`src/rtl/mdu_seq_ctrl.sv`:
```
`default_nettype none
// ============================================================================
// Module      : mdu_seq_ctrl
// Description : Multi-cycle multiply/divide sequencer for the EX stage.
//               It handles MULTU, DIVU, MTHI and MTLO, and it owns the HI/LO
//               registers. Multiplication is a 32-step shift-add loop.
//               Division is a 32-step restoring loop. While an operation
//               iterates, busy is raised so the pipeline stalls.
//               Optional macro MDU_SIGNED_EN adds signed MULT/DIV. Operands
//               are converted to magnitudes when the command is accepted,
//               and a one-cycle FIX state then corrects the result signs.
// Revision    : 1.0 - initial release
// ============================================================================
module mdu_seq_ctrl #(
    parameter int WIDTH = 32,
    parameter int CNT_W = 5
) (
    input  logic             clk,
    input  logic             reset,
    input  logic             start,
    input  logic [1:0]       md_op,
    input  logic             md_signed,
    input  logic [WIDTH-1:0] rs_data,
    input  logic [WIDTH-1:0] rt_data,
    output logic             busy,
    output logic             done,
    output logic [WIDTH-1:0] hi,
    output logic [WIDTH-1:0] lo
);

    localparam logic [2:0] c_IDLE = 3'd0;
    localparam logic [2:0] c_MUL  = 3'd1;
    localparam logic [2:0] c_DIV  = 3'd2;
`ifdef MDU_SIGNED_EN
    localparam logic [2:0] c_FIX  = 3'd3;
`endif
    localparam logic [2:0] c_DONE = 3'd4;

    localparam logic [CNT_W-1:0] c_CNT_LAST = {CNT_W{1'b1}};

    logic [2:0]       state_q,  state_d;
    logic [CNT_W-1:0] cnt_q,    cnt_d;
    logic [WIDTH-1:0] hi_q,     hi_d;
    logic [WIDTH-1:0] lo_q,     lo_d;
    // Holds the multiplicand for MUL, or the divisor for DIV.
    logic [WIDTH-1:0] opnd_q,   opnd_d;
    // For MUL this pair is {product high, multiplier/product low}.
    // For DIV it is {remainder, dividend/quotient}.
    logic [WIDTH-1:0] acc_hi_q, acc_hi_d;
    logic [WIDTH-1:0] acc_lo_q, acc_lo_d;

`ifdef MDU_SIGNED_EN
    logic             sgn_q,     sgn_d;
    logic             is_div_q,  is_div_d;
    logic             neg_res_q, neg_res_d;
    logic             neg_rem_q, neg_rem_d;
    logic             w_rs_neg;
    logic             w_rt_neg;
    logic [2*WIDTH-1:0] w_prod;
    logic [2*WIDTH-1:0] w_prod_neg;

    assign w_rs_neg   = md_signed & rs_data[WIDTH-1];
    assign w_rt_neg   = md_signed & rt_data[WIDTH-1];
    assign w_prod     = {acc_hi_q, acc_lo_q};
    assign w_prod_neg = -w_prod;
`endif

    // Multiplier step: conditionally add with carry, then shift the chain right.
    logic [WIDTH:0]   w_mul_sum;
    logic [WIDTH-1:0] w_mul_hi;
    logic [WIDTH-1:0] w_mul_lo;

    assign w_mul_sum = acc_lo_q[0] ? ({1'b0, acc_hi_q} + {1'b0, opnd_q})
                                   : {1'b0, acc_hi_q};
    assign w_mul_hi  = w_mul_sum[WIDTH:1];
    assign w_mul_lo  = {w_mul_sum[0], acc_lo_q[WIDTH-1:1]};

    // Divider step: shift {rem, quo} left and trial-subtract the divisor.
    // The shifted remainder can need WIDTH+1 bits. The extra top bit of
    // the difference is the borrow, which means "divisor did not fit".
    logic [WIDTH:0]   w_div_sh;
    logic [WIDTH+1:0] w_div_diff;
    logic             w_div_ge;
    logic [WIDTH-1:0] w_div_rem;
    logic [WIDTH-1:0] w_div_quo;

    assign w_div_sh   = {acc_hi_q, acc_lo_q[WIDTH-1]};
    assign w_div_diff = {1'b0, w_div_sh} - {2'b00, opnd_q};
    assign w_div_ge   = ~w_div_diff[WIDTH+1];
    assign w_div_rem  = w_div_ge ? w_div_diff[WIDTH-1:0] : w_div_sh[WIDTH-1:0];
    assign w_div_quo  = {acc_lo_q[WIDTH-2:0], w_div_ge};

    // When the step succeeds, the difference is below the divisor, so its
    // top value bit is always zero. md_signed is only consumed in signed builds.
    logic w_unused_bits;
    assign w_unused_bits = ^{md_signed, w_div_diff[WIDTH]};

    // Next-state and datapath decisions for the sequencer.
    always_comb begin
        state_d  = state_q;
        cnt_d    = cnt_q;
        hi_d     = hi_q;
        lo_d     = lo_q;
        opnd_d   = opnd_q;
        acc_hi_d = acc_hi_q;
        acc_lo_d = acc_lo_q;
`ifdef MDU_SIGNED_EN
        sgn_d     = sgn_q;
        is_div_d  = is_div_q;
        neg_res_d = neg_res_q;
        neg_rem_d = neg_rem_q;
`endif
        case (state_q)
            c_IDLE, c_DONE: begin
                state_d = c_IDLE;
                if (start) begin
                    case (md_op)
                        2'd0, 2'd1: begin
                            cnt_d    = '0;
                            acc_hi_d = '0;
                            state_d  = (md_op == 2'd0) ? c_MUL : c_DIV;
`ifdef MDU_SIGNED_EN
                            opnd_d    = w_rt_neg ? -rt_data : rt_data;
                            acc_lo_d  = w_rs_neg ? -rs_data : rs_data;
                            sgn_d     = md_signed;
                            is_div_d  = md_op[0];
                            neg_res_d = w_rs_neg ^ w_rt_neg;
                            neg_rem_d = w_rs_neg;
`else
                            opnd_d   = rt_data;
                            acc_lo_d = rs_data;
`endif
                        end
                        2'd2:    hi_d = rs_data;
                        default: lo_d = rs_data;
                    endcase
                end
            end
            c_MUL: begin
                acc_hi_d = w_mul_hi;
                acc_lo_d = w_mul_lo;
                cnt_d    = cnt_q + 1'b1;
                if (cnt_q == c_CNT_LAST) begin
                    hi_d    = w_mul_hi;
                    lo_d    = w_mul_lo;
                    state_d = c_DONE;
`ifdef MDU_SIGNED_EN
                    if (sgn_q) begin
                        hi_d    = hi_q;
                        lo_d    = lo_q;
                        state_d = c_FIX;
                    end
`endif
                end
            end
            c_DIV: begin
                acc_hi_d = w_div_rem;
                acc_lo_d = w_div_quo;
                cnt_d    = cnt_q + 1'b1;
                if (cnt_q == c_CNT_LAST) begin
                    hi_d    = w_div_rem;
                    lo_d    = w_div_quo;
                    state_d = c_DONE;
`ifdef MDU_SIGNED_EN
                    if (sgn_q) begin
                        hi_d    = hi_q;
                        lo_d    = lo_q;
                        state_d = c_FIX;
                    end
`endif
                end
            end
`ifdef MDU_SIGNED_EN
            c_FIX: begin
                state_d = c_DONE;
                if (is_div_q) begin
                    lo_d = neg_res_q ? -acc_lo_q : acc_lo_q;
                    hi_d = neg_rem_q ? -acc_hi_q : acc_hi_q;
                end else begin
                    {hi_d, lo_d} = neg_res_q ? w_prod_neg : w_prod;
                end
            end
`endif
            default: state_d = c_IDLE;
        endcase
    end

    // State and datapath registers; reset discards any in-flight operation.
    always_ff @(posedge clk) begin
        if (reset) begin
            state_q  <= c_IDLE;
            cnt_q    <= '0;
            hi_q     <= '0;
            lo_q     <= '0;
            opnd_q   <= '0;
            acc_hi_q <= '0;
            acc_lo_q <= '0;
`ifdef MDU_SIGNED_EN
            sgn_q     <= 1'b0;
            is_div_q  <= 1'b0;
            neg_res_q <= 1'b0;
            neg_rem_q <= 1'b0;
`endif
        end else begin
            state_q  <= state_d;
            cnt_q    <= cnt_d;
            hi_q     <= hi_d;
            lo_q     <= lo_d;
            opnd_q   <= opnd_d;
            acc_hi_q <= acc_hi_d;
            acc_lo_q <= acc_lo_d;
`ifdef MDU_SIGNED_EN
            sgn_q     <= sgn_d;
            is_div_q  <= is_div_d;
            neg_res_q <= neg_res_d;
            neg_rem_q <= neg_rem_d;
`endif
        end
    end

`ifdef MDU_SIGNED_EN
    assign busy = (state_q == c_MUL) || (state_q == c_DIV) || (state_q == c_FIX);
`else
    assign busy = (state_q == c_MUL) || (state_q == c_DIV);
`endif
    assign done = (state_q == c_DONE);
    assign hi   = hi_q;
    assign lo   = lo_q;

endmodule
`default_nettype wire

```
`config.mk`:
```
export PLATFORM = ihp-sg13g2
export DESIGN_NAME = mdu_seq_ctrl
export DESIGN_NICKNAME = d
export VERILOG_FILES = /design/src/rtl/mdu_seq_ctrl.sv
export SDC_FILE = /design/constraint.sdc
export NUM_CORES = 1
export LEC_CHECK = 0
export BUFFER_PORTS_ARGS = -buffer_cell sg13g2_buf_2
export CORE_ASPECT_RATIO = 1.5
export CORE_UTILIZATION = 61
export DETAILED_ROUTE_END_ITERATION = 7
export GPL_ROUTABILITY_DRIVEN = 0
export PLACE_DENSITY = 0.93
export SLEW_MARGIN = 40
export SYNTH_ARGS = -nofsm -noshare
export SYNTH_HDL_FRONTEND = slang
export SYNTH_SLANG_ARGS = --single-unit
```
`constraint.sdc`:
```
create_clock -name clk -period 2.7 [get_ports clk]
set_input_delay 0.135 -clock clk [delete_from_list [all_inputs] [get_ports clk]]
set_output_delay 0.135 -clock clk [all_outputs]
set_load 0.02 [all_outputs]
```
==> results of run 1 <==
==> registers in the layout (all words and copies together), names as in the netlist <==
register,count
hi,32
lo,32
state_q,3
opnd_q,32
cnt_q,5
acc_lo_q,32
acc_hi_q,32
==> what timing repair did <==
| action | CTS | global route |
|---|---|---|
| pin swaps | 6 | 21 |
| setup buffers | 3 | 23 |
| gates resized for setup | 4 | 33 |
| hold buffers | 38 | 0 |
| endpoints found under the setup margin | 7 | 56 |
| endpoints found under the hold margin | 40 | 0 |
==> routing by layer <==
metal | up-vias | part of all wire [%]
Metal1 | 6429 | -
Metal2 | 6626 | 46
Metal3 | 1483 | 37
Metal4 | 27 | 17
Metal5 | - | 0.18
==> path summary, 6_finish.rpt <==
| kind | from | end | cells after the start |
|---|---|---|---|
| worst max-delay path | acc_hi_q[9] | hi[24] | 15 |
| worst min-delay path | rs_data[25] | hi[25] | 3 |
| worst max register to register | acc_hi_q[9] | hi[24] | 15 |
| worst min register to register | acc_hi_q[28] | acc_hi_q[28] | 2 |
==> worst register-to-register path, delay by kind of cell (launching register included) <==
| family | cells | stage delay [ns] |
|---|---|---|
| AO/OA/AOI/OAI | 9 | 1.50 |
| buffers and inverters | 3 | 0.34 |
| flip-flops | 1 | 0.30 |
| AND/OR/NAND/NOR | 3 | 0.41 |
==> cell type report <==
class,instances,area [um^2]
Multi-Input combinational cell,1230,11900
Fill cell,1398,8930
Sequential cell,168,8250
Timing Repair Buffer,368,3330
Clock buffer,49,1500
Tie cell,168,1220
Inverter,88,481
Clock inverter,8,43.5
==> report_power, final <==
group          internal, mW  switching [mW]
clock                  1.77           0.882
combinational         0.525           0.882
sequential             3.57          0.0998
total                  5.86            1.86
==> cells by family after synthesis <==
family,Yosys count,share of synthesized area (%)
XOR/XNOR,99,6.55
other,1,0.0331
multiplexers,5,0.413
buffers and inverters,245,8.79
AO/OA/AOI/OAI,388,18.6
flip-flops,168,37.5
AND/OR/NAND/NOR,738,28.1
==> through the flow <==
step                area (um^2)  setup TNS [ns]  hold slack, ns
detailed placement        24200               0           0.301
global placement          24200               0           0.285
finish                    26700        -0.00620          0.0255
CTS                       26400               0         0.00152
global route              26700          -0.955         0.00902
floorplan                 23200               0           0.241
==> synth_stat cells (all sizes together) <==
library cell / n / share of area (%)
nor4: 16 / 0.89
nand2: 203 / 6.7
o21ai: 95 / 3.9
a21o: 20 / 1.2
nand4: 7 / 0.35
tiehi: 1 / 0.033
a21oi: 136 / 5.6
and3: 11 / 0.64
mux2: 5 / 0.41
nor2b: 51 / 2.1
or3: 16 / 0.93
buf: 156 / 6.5
and2: 20 / 0.83
a22oi: 72 / 3.6
and4: 8 / 0.53
or2: 20 / 0.83
dfrbpq: 168 / 37
nor3: 104 / 4.3
nand3: 26 / 1.1
dlygate4sd2: 1 / 0.066
nand2b: 27 / 1.1
nand3b: 9 / 0.52
xor2: 9 / 0.60
xnor2: 90 / 6.0
a221oi: 65 / 4.3
nor2: 220 / 7.3
inv: 88 / 2.2
==> summary.md, run 1 <==
| Metric | Value |
|---|---|
| GR Layer Usage Metal2 | 41.4% |
| Final worst path period need | around 2.7 ns |
| Clk_skew | 0.0109 ns |
| Startpoint Class | register |
| Cell Count, Final, Fillers Out | 2079 |
| Wire length on Metal4 | just under 10 mm |
| Avg Inst Size Synth | 13.4 um^2 |
| Ant. Diodes | 0 |
| Tot Pwr | 7.73 mW |
| Synth unique cells | 38 |
| Iter 0 DRT Violations | approximately 1800 |
| Setup violators final | 1 |
| Vias per cell | 7.01 |
| Critical path type | reg -> reg |
| Aggregate global routing overflow | 0 |
| CTS Buf Count | ~50 |
| Tap cells | 0 |
| Final Net Count | between 2000 and 2500 |
| Most used routing layer | Metal2 |
| First-pass GRT wire length | 89.7 mm |
| Fin. max-slew vios | 0 |
| Most Frequent Cell on Critical Path | a221oi_1 |
| Commonest non-fill, non-tap cells in the layout | 219 x nor2_1, 201 x nand2_1, 175 x buf_1 |
| CP max-delay cell | dfrbpq_1 |
| CTS tree | built |
| Pleak | 764 nW |
| Die height | 267 um |
| Finished Core Util | 74.9% |
| Max-fanout violation count | 1 |
| Fin. Hold Viols | 0 |
| Critical path capture point type | register |
| Worst path cell trace | inv_2, a221oi_1, nand2_2, buf_1, nor4_1, o21ai_1, and3_1, a221oi_1, o21ai_1, a221oi_1, o21ai_1, a221oi_1, a221oi_1, buf_2, a221oi_1 |
| Gr usage total | 15.1% |
| Reg2Reg Setup Slack | -0.006 ns |
| Row count | 61 |
| Fmax | 370 MHz |
| Pwr/cell area | about 290 nW/um^2 |
| Post-Syn Area | 22000 um^2 |
| Routing usage on Metal3 | 18.8% |
| Drt first pass iters | 5 |
| Via count of the routed design | about 15000 |
| Initial antenna violation count | 0 |
| Die Wd | 190 um |
| Clk sinks | between 150 and 200 |
| Placed Cells | 1958 |
| CTS clk-pin slew, worst paths | 0.03 ns |
| Max Cap Violations | 0 |
| VDD IR-drop max | 7.66 mV |
| Metal2 WL | ~28 mm |
| Buf/Inv on CP | 3 |
| RSZ-0062 raised after global routing | yes |
| CP max stage delay | 0.30 ns |
| Final period utilization | 100% |
| Post-DP HPWL | 40.5 mm |
| Post-Place Setup Slack | 0.0164 ns |
| Core Area | 35600 um^2 |
| CTS H-tree depth | 5 |
| Metal3 wire length | ~22 mm |
| Starting density of the core | 61.6% |
| WL final | 59.6 mm |
| Commonest non-fill, non-tap cell in the layout | nor2_1 |
| Routing usage on Metal4 | 2.76% |
| Tightest Pin Transition | 0.430 ns |
| Clock Path Buffers | 3 |
| CTS root buffer | buf_8 |
| Drt wl/cell | 28.6 um |
| Vias in the first global route | 12900 |
| Final worst slack | -0.00620 ns |
| Post-synthesis sequential area ratio | 37.5% |
| #FFs+latches synth | 168 |
| Status | finished with violations |
| Share of cells above drive strength 1 | 11.5% |
| Worst-path fanout max | 7 |
| Routed Antenna Nets | 0 |
| Synthesis-to-layout area growth | 21.6% |
| Worst slew margin | 82.8% |
| Syn. warnings | 1 |
| Crit-path leading delay family | compound AO/OA/AOI/OAI gates |
| DRC | 0 |
| Die area | 50800 um^2 |
| Hold crit path type | in -> reg |
| CP required | 2.92 ns |
| Synthesized instance count | 1644 |
| WP data arrival | 2.93 ns |
| Largest net degree at the start of global routing | 17 |
| Num ports | 136 |
| Failing checks | max-fanout violations, negative setup slack |
| Port bufs | 134 |
| Worst-Skew Late Latency | between 0.3 and 0.4 ns |
(Power assumes the default switching activity.)
==> run 2: changes to the inputs <==
--- a/config.mk
+++ b/config.mk
@@ -5,9 +5,10 @@
 export SDC_FILE = /design/constraint.sdc
 export NUM_CORES = 1
 export LEC_CHECK = 0
+export ABC_AREA = 1
 export BUFFER_PORTS_ARGS = -buffer_cell sg13g2_buf_2
 export CORE_ASPECT_RATIO = 1.5
-export CORE_UTILIZATION = 61
+export CORE_UTILIZATION = 60
 export DETAILED_ROUTE_END_ITERATION = 7
 export GPL_ROUTABILITY_DRIVEN = 0
 export PLACE_DENSITY = 0.93
==> run 2 against run 1 <==
Net effect:
- the flow still finishes with violations (max-fanout violations, negative setup slack)
- register-to-register slack got worse by 1.6 ns
- die area decreased by 3.8%
- setup slack got worse by 1.6 ns
- utilization increased by 11 points
- fmax decreased by 37%
- clock skew increased by 0.0091 ns
- clock power increased by 5%
- clock-buffer cell count unchanged
- critical endpoint is now hi[30]
- largest power group unchanged
- critical path depth increased by 22
- non-clock buffer count increased by 380
- global-route usage increased by 4.3 points
- largest cell class unchanged
==> summary.md, run 2 <==
| Metric | Value |
|---|---|
| Fin. max-slew vios | 0 (unchanged) |
| Wire length on Metal4 | 26.7 mm (+170%) |
| Largest net degree at the start of global routing | 17 (unchanged) |
| Worst-path fanout max | 7 (unchanged) |
| Commonest non-fill, non-tap cells in the layout | 546 x buf_1, 245 x nand2_1, 224 x a21oi_1 |
| Drt first pass iters | 5 (unchanged) |
| Worst-Skew Late Latency | 0.39 ns (about the same) |
| Starting density of the core | 61.4% (-0.25 points) |
| Synthesis-to-layout area growth | 39.7% |
| Routed Antenna Nets | 0 (unchanged) |
| Leading area contributor after synthesis | dfrbpq_1 |
| Vias per cell | 7.62 (+8.8%) |
| Setup TNS | -98.78 ns (-98.77 ns) |
| Num ports | 136 (unchanged) |
| Max-fanout violation count | 1 (unchanged) |
| Post-synthesis mux area share | 0% (-0.41 points) |
| Iter 0 DRT Violations | 3208 (+83%) |
| Fmax | 232 MHz (-37%) |
| Dpl cell area | 23800 um^2 (-1.8%) |
| Startpoint Class | register |
| CTS clk-pin slew, worst paths | 0.04 ns (about the same) |
| FF-to-FF Start | acc_hi_q[2] |
| XOR/XNOR Fraction of Synth Area | 2.46% (-4.1 points) |
| Pwr/cell area | 310 nW/um^2 (+7.3%) |
| WL final | 90.9 mm (+53%) |
| VDD IR-drop max | 5.71 mV (-25%) |
| Main combinational cell family by area after synthesis | compound AO/OA/AOI/OAI gates |
| CP required | 2.95 ns (+0.03 ns) |
| Post-DP HPWL | 38.0 mm (-6.1%) |
| Gr usage total | 19.4% (+4.3 points) |
| Metal2 WL | 32.3 mm (+17%) |
| #FFs+latches synth | 168 (unchanged) |
| Critical path type | reg -> reg |
| Via count of the routed design | 18300 (+26%) |
| Hold_ws | 0.0333 ns (+0.00782 ns) |
| Placed Cells | 2011 (+2.7%) |
| Syn. warnings | 1 (unchanged) |
| Final worst slack | -1.62 ns (-1.61 ns) |
| Top-area cell type share of the netlist area | 39.9% (+2.4 points) |
| Vias in the first global route | 14900 (+15%) |
| Die area | 48800 um^2 (-3.8%) |
| Core Area | 33600 um^2 (-5.7%) |
| DRC | 0 (unchanged) |
| Metal3 wire length | 30.5 mm (+39%) |
| Cell Count, Final, Fillers Out | 2399 (+15%) |
| Final worst path period need | 4.32 ns (+1.61 ns) |
| Worst slew margin | 81.8% (-1.1 points) |
| CTS tree | built |
| Aggregate global routing overflow | 0 (unchanged) |
| Hold_sp | rt_data[29] |
| Most area-consuming cells after synthesis | dfrbpq_1 40%, a21oi_1 12%, nand2_1 10% |
| Final Net Count | 2463 (+15%) |
| Tightest Pin Transition | 0.457 ns (+0.0269 ns) |
| Synth unique cells | 31 (-18%) |
| Worst Setup SP | acc_hi_q[2] |
| Fin. Hold Viols | 0 (unchanged) |
| Avg Inst Size Synth | 13.5 um^2 (+0.87%) |
| Most Frequent Cell on Critical Path | nand3_1 |
| Initial antenna violation count | 0 (unchanged) |
| First-pass GRT wire length | 108 mm (+21%) |
| CTS root buffer | buf_8 |
| Drt wl/cell | 37.9 um (+32%) |
| Post-Syn Area | 20600 um^2 (-6.1%) |
| Final period utilization | 160% (+60 points) |
| Compound-Gate Fraction of Synth Area | 23.6% (+5.0 points) |
| Synthesized instance count | 1531 (-6.9%) |
| Die height | 262 um (-2.0%) |
| CP max-delay cell | dfrbpq_1 |
| Post-synthesis sequential area ratio | 39.9% (+2.4 points) |
| Clk sinks | 168 (unchanged) |
| Ant. Diodes | 0 (unchanged) |
| Synth cell count leaders | 284 x a21oi_1, 284 x nand2_1, 168 x dfrbpq_1 |
| Pleak | 630 nW (-18%) |
| Hold crit path type | in -> reg |
| Critical path capture point type | register |
| Clk_skew | 0.0200 ns (+0.00912 ns) |
| Status | finished with violations |
| Fill cells | 782 (-44%) |
| Die Wd | 186 um (-1.9%) |
| Simple-gate share of the synthesized area | 21.7% (-6.4 points) |
| Port bufs | 134 (unchanged) |
| Synth Flop Type | dfrbpq_1 |
| Reg2Reg Setup Slack | -1.62 ns (-1.61 ns) |
| Setup violators final | 66 (+65) |
| CTS Buf Count | 49 (unchanged) |
| Failing checks | max-fanout violations, negative setup slack |
| Clock Path Buffers | 3 (unchanged) |
| Final Cell Area | 28800 um^2 (+7.9%) |
| RSZ-0062 raised after global routing | yes |
| WP data arrival | 4.57 ns (+1.64 ns) |
| Row count | 59 (-3.3%) |
| Max Cap Violations | 0 (unchanged) |
| Share of cells above drive strength 1 | 17.1% (+5.6 points) |
| Tap cells | 0 (unchanged) |
| CTS H-tree depth | 5 (unchanged) |
| CP max stage delay | 0.32 ns (+0.02 ns) |
| Commonest non-fill, non-tap cell in the layout | buf_1 |
[run 2: cell families (layout without fill, tap and decap cells)]
group,Yosys count,in the layout
AO/OA/AOI/OAI,506,506
XOR/XNOR,35,35
buffers and inverters,271,972
flip-flops,168,168
other,1,168
AND/OR/NAND/NOR,550,550
[run 2: final timing paths]
kind,cells past startpoint,endpoint
worst min-delay path,3,opnd_q[29]
worst max-delay path,37,hi[30]
worst max register to register,37,hi[30]
worst min register to register,2,cnt_q[4]
[run 2: timing repair]
action / in CTS / in global routing
resized for setup: 41 / 96
hold buffers: 31 / 0
setup endpoints to repair: 66 / 66
setup buffers: 208 / 130
hold endpoints to repair: 35 / 0
pin swaps: 41 / 74
[run 2: metrics by stage]
stage          total power [mW]  setup slack (ns)  utilization, %
2_1_floorplan              4.76            -0.182               -
3_3_place_gp               5.14            -0.509            70.7
3_5_place_dp               5.21            -0.660            70.7
4_1_cts                    8.13            -0.625            81.8
5_1_grt                    9.05             -1.74            85.7
6_report                   8.94             -1.62            85.7
[run 2: area by class of cell]
| type | instances | area, um^2 | share of cell area (%) |
|---|---|---|---|
| Multi-Input combinational cell | 1091 | 10300 | 35.9 |
| Sequential cell | 168 | 8240 | 28.6 |
| Timing Repair Buffer | 748 | 6460 | 22.4 |
| Clock buffer | 49 | 1500 | 5.22 |
| Tie cell | 168 | 1220 | 4.23 |
| Inverter | 167 | 991 | 3.44 |
| Clock inverter | 8 | 43.5 | 0.151 |
[run 2: critical path: cells and delay by family (launching register included)]
| family | cells | cell delay (ns) |
|---|---|---|
| buffers and inverters | 2 | 0.22 |
| flip-flops | 1 | 0.32 |
| AND/OR/NAND/NOR | 35 | 3.61 |
[run 2: power by group]
part	internal (mW)	switching, mW	total [mW]
Combinational	0.908	1.45	2.36
Sequential	3.66	0.153	3.81
Clock	1.77	1.01	2.78
Total	6.34	2.61	8.94
[run 2: metal layers]
metal   vias up  global-route usage [%]  share of wire, %
Metal2     8070                    48.1                36
Metal4      368                    8.49                29
Metal1     6788                       -                 -
Metal3     3062                    24.0                34
Metal5        -                       0               1.5
==> run 3: changes to the inputs <==
--- a/config.mk
+++ b/config.mk
@@ -7,11 +7,13 @@
 export LEC_CHECK = 0
 export ABC_AREA = 1
 export BUFFER_PORTS_ARGS = -buffer_cell sg13g2_buf_2
+export CAP_MARGIN = 15
 export CORE_ASPECT_RATIO = 1.5
 export CORE_UTILIZATION = 60
 export DETAILED_ROUTE_END_ITERATION = 7
 export GPL_ROUTABILITY_DRIVEN = 0
 export PLACE_DENSITY = 0.93
+export SETUP_SLACK_MARGIN = 0.5
 export SLEW_MARGIN = 40
 export SYNTH_ARGS = -nofsm -noshare
 export SYNTH_HDL_FRONTEND = slang
==> run 3 against run 2 <==
Net effect:
- the run still ends with max-fanout violations, negative setup slack unresolved
- critical path depth fell by 1
- worst hold slack lost 0.013 ns
- sequential cell count unchanged
- first-iteration DRC count decreased by 6.6%
- sequential share of layout area up 0.95 points
- sequential power is essentially flat
- via count decreased by 5.3%
- cell count is 4.3% lower
- global-route usage is 0.23 points higher
==> summary.md, run 3 (same netlist as run 2, synthesis figures left out) <==
| Metric | Value |
|---|---|
| Status | finished with violations |
| Failing checks | max-fanout violations, negative setup slack |
| Drt first pass iters | 7 (+2) |
| Fmax | 222 MHz (-4.3%) |
| CTS tree | built |
| CTS root buffer | buf_8 |
| Final Net Count | 2359 (-4.2%) |
| Sequential fraction of design power | 43.4% (+0.8 points) |
| Metal2 WL | 31.1 mm (-3.8%) |
| Psw | 2.49 mW (-4.4%) |
| Max Cap Violations | 0 (unchanged) |
| Critical path capture point type | register |
| RR Endpoint | acc_hi_q[28] |
| Final worst path period need | 4.51 ns (+0.192 ns) |
| CTS Buf Count | 49 (unchanged) |
| Hold_ws | 0.0206 ns (-0.0127 ns) |
| Critical path type | reg -> reg |
| Hold crit path type | in -> reg |
| RSZ-0062 raised after global routing | yes |
| Share of cells above drive strength 1 | 17.3% (+0.17 points) |
| Startpoint Class | register |
| WL final | 84.4 mm (-7.2%) |
| Pwr/cell area | 315 nW/um^2 (+1.3%) |
| Commonest non-fill, non-tap cell in the layout | buf_1 |
| Starting density of the core | 61.4% (unchanged) |
| Worst-path fanout max | 3 (-4) |
| Pleak | 659 nW (+4.6%) |
| Placed Cells | 2011 (unchanged) |
| Die area | 48800 um^2 (unchanged) |
| Largest net degree at the start of global routing | 17 (unchanged) |
| CTS H-tree depth | 5 (unchanged) |
| Clock Path Buffers | 3 (unchanged) |
| Reg2Reg Setup Slack | -1.81 ns (-0.19 ns) |
| Clk sinks | 168 (unchanged) |
| FF-to-FF Start | acc_hi_q[0] |
| Setup violators final | 66 (unchanged) |
| Fin. max-slew vios | 0 (unchanged) |
| Routed Antenna Nets | 0 (unchanged) |
| Row count | 59 (unchanged) |
| CP required | 2.95 ns (about the same) |
| Vias per cell | 7.55 (-0.99%) |
| CP max stage delay | 0.22 ns (-0.10 ns) |
| Tightest Pin Transition | 0.320 ns (-0.138 ns) |
| Worst Setup SP | acc_hi_q[0] |
| WP data arrival | 4.76 ns (+0.19 ns) |
| Worst slew margin | 87.3% (+5.5 points) |
| CTS clk-pin slew, worst paths | 0.03 ns (about the same) |
| Clock power frac | 31.5% (+0.4 points) |
| Clk_skew | 0.0216 ns (+0.00152 ns) |
| First-pass GRT wire length | 109 mm (+0.65%) |
| Post-DP HPWL | 38.0 mm (unchanged) |
| Gr usage total | 19.6% (+0.23 points) |
| Combinational share of power | 25.1% (-1.2 points) |
| Tap cells | 0 (unchanged) |
| Pint | 6.28 mW (-0.85%) |
| Via count of the routed design | 17300 (-5.3%) |
| Metal3 wire length | 27.7 mm (-9.4%) |
| Cell Count, Final, Fillers Out | 2295 (-4.3%) |
| Synthesis-to-layout area growth | 35.2% |
| Final period utilization | 167% (+7.1 points) |
| Core Area | 33600 um^2 (unchanged) |
| Aggregate global routing overflow | 0 (unchanged) |
| Fin. Hold Viols | 0 (unchanged) |
| Port bufs | 134 (unchanged) |
| VDD IR-drop max | 10.5 mV (+84%) |
| Finished Core Util | 83.0% (-2.7 points) |
| Iter 0 DRT Violations | 2997 (-6.6%) |
| Die height | 262 um (unchanged) |
| Final worst slack | -1.81 ns (-0.192 ns) |
| Max-fanout violation count | 1 (unchanged) |
| Wire length on Metal4 | 24.6 mm (-8.1%) |
| Worst-Skew Late Latency | 0.40 ns (about the same) |
| Commonest non-fill, non-tap cells in the layout | 431 x buf_1, 261 x nand2_1, 236 x a21oi_1 |
| Die Wd | 186 um (unchanged) |
| R2r worst-path depth | 36 (-2.7%) |
| Drt wl/cell | 36.8 um (-3.0%) |
| Vias in the first global route | 14800 (-0.39%) |
| DRC | 0 (unchanged) |
| Ant. Diodes | 0 (unchanged) |
| CP endpoint | acc_hi_q[28] |
| Sw Share | 28.4% (-0.74 points) |
| CP max-delay cell | dfrbpq_2 |
| Initial antenna violation count | 0 (unchanged) |
| Num ports | 136 (unchanged) |
==> run 3: cell count changes in the layout (fill, tap and decap cells not counted), moves of 12 or more <==
cell	previous run	this run
nand2_1	245	261
buf_2	150	162
buf_1	546	431
a21oi_2	63	51
nand2_2	88	72
a21oi_1	224	236
==> run 3: routing by layer <==
layer / global-route usage [%] / share of wire [%]
Metal2: 48.5 / 37
Metal3: 23.5 / 33
Metal4: 9.50 / 29
Metal5: 0.0953 / 1.2
==> run 3: repair_timing <==
| action | 4_1_cts | 5_1_grt |
|---|---|---|
| hold buffers | 31 | 1 |
| setup buffers | 153 | 42 |
| resized for setup | 56 | 55 |
| endpoints found under the hold margin | 35 | 1 |
| pin swaps | 38 | 61 |
| endpoints found under the setup margin | 74 | 76 |
==> run 3: stage by stage <==
| step | total power [mW] | area, um^2 | setup TNS (ns) | setup WS (ns) |
|---|---|---|---|---|
| floorplan | 4.76 | 21900 | -10.40 | -0.182 |
| global placement | 5.14 | 23800 | -26.69 | -0.509 |
| detailed placement | 5.21 | 23800 | -37.58 | -0.660 |
| CTS | 8.20 | 27300 | -39.90 | -0.645 |
| global route | 8.91 | 27900 | -110.99 | -1.86 |
| finish | 8.78 | 27900 | -103.90 | -1.81 |
==> run 3: worst min path at each step <==
| stage | endpoint | startpoint | slack [ns] | cells after the start |
|---|---|---|---|---|
| floorplan | opnd_q[30] | rt_data[30] | 0.23 | 2 |
| global placement | cnt_q[3] | cnt_q[3] | 0.27 | 2 |
| detailed placement | cnt_q[2] | cnt_q[2] | 0.28 | 2 |
| CTS | opnd_q[3] | rt_data[3] | 0.01 | 3 |
| global route | opnd_q[3] | rt_data[3] | -0.03 | 3 |
| finish | opnd_q[3] | rt_data[3] | 0.02 | 3 |
==> run 3: worst max-delay path, delay by kind of cell, from the launching register on <==
kind | cells | cell delay (ns)
simple gates | 30 | 3.41
flops | 1 | 0.22
xor+xnor | 1 | 0.10
compound gates | 3 | 0.41
buf+inv | 2 | 0.19
==> run 3: layout make-up <==
| type | instances | area, um^2 |
|---|---|---|
| Timing Repair Buffer | 644 | 5670 |
| Clock inverter | 8 | 43.5 |
| Clock buffer | 49 | 1500 |
| Sequential cell | 168 | 8240 |
| Inverter | 167 | 976 |
| Fill cell | 920 | 5730 |
| Multi-Input combinational cell | 1091 | 10200 |
| Tie cell | 168 | 1220 |
==> run 3: power groups by stage <==
stage                     registers [mW]  logic [mW]  clock network (mW)
after floorplan                     3.82       0.941                   0
after global placement              3.79        1.35                   0
after detailed placement            3.80        1.40                   0
after CTS                           3.78        1.78                2.64
after global routing                3.81        2.27                2.83
final                               3.81        2.21                2.76
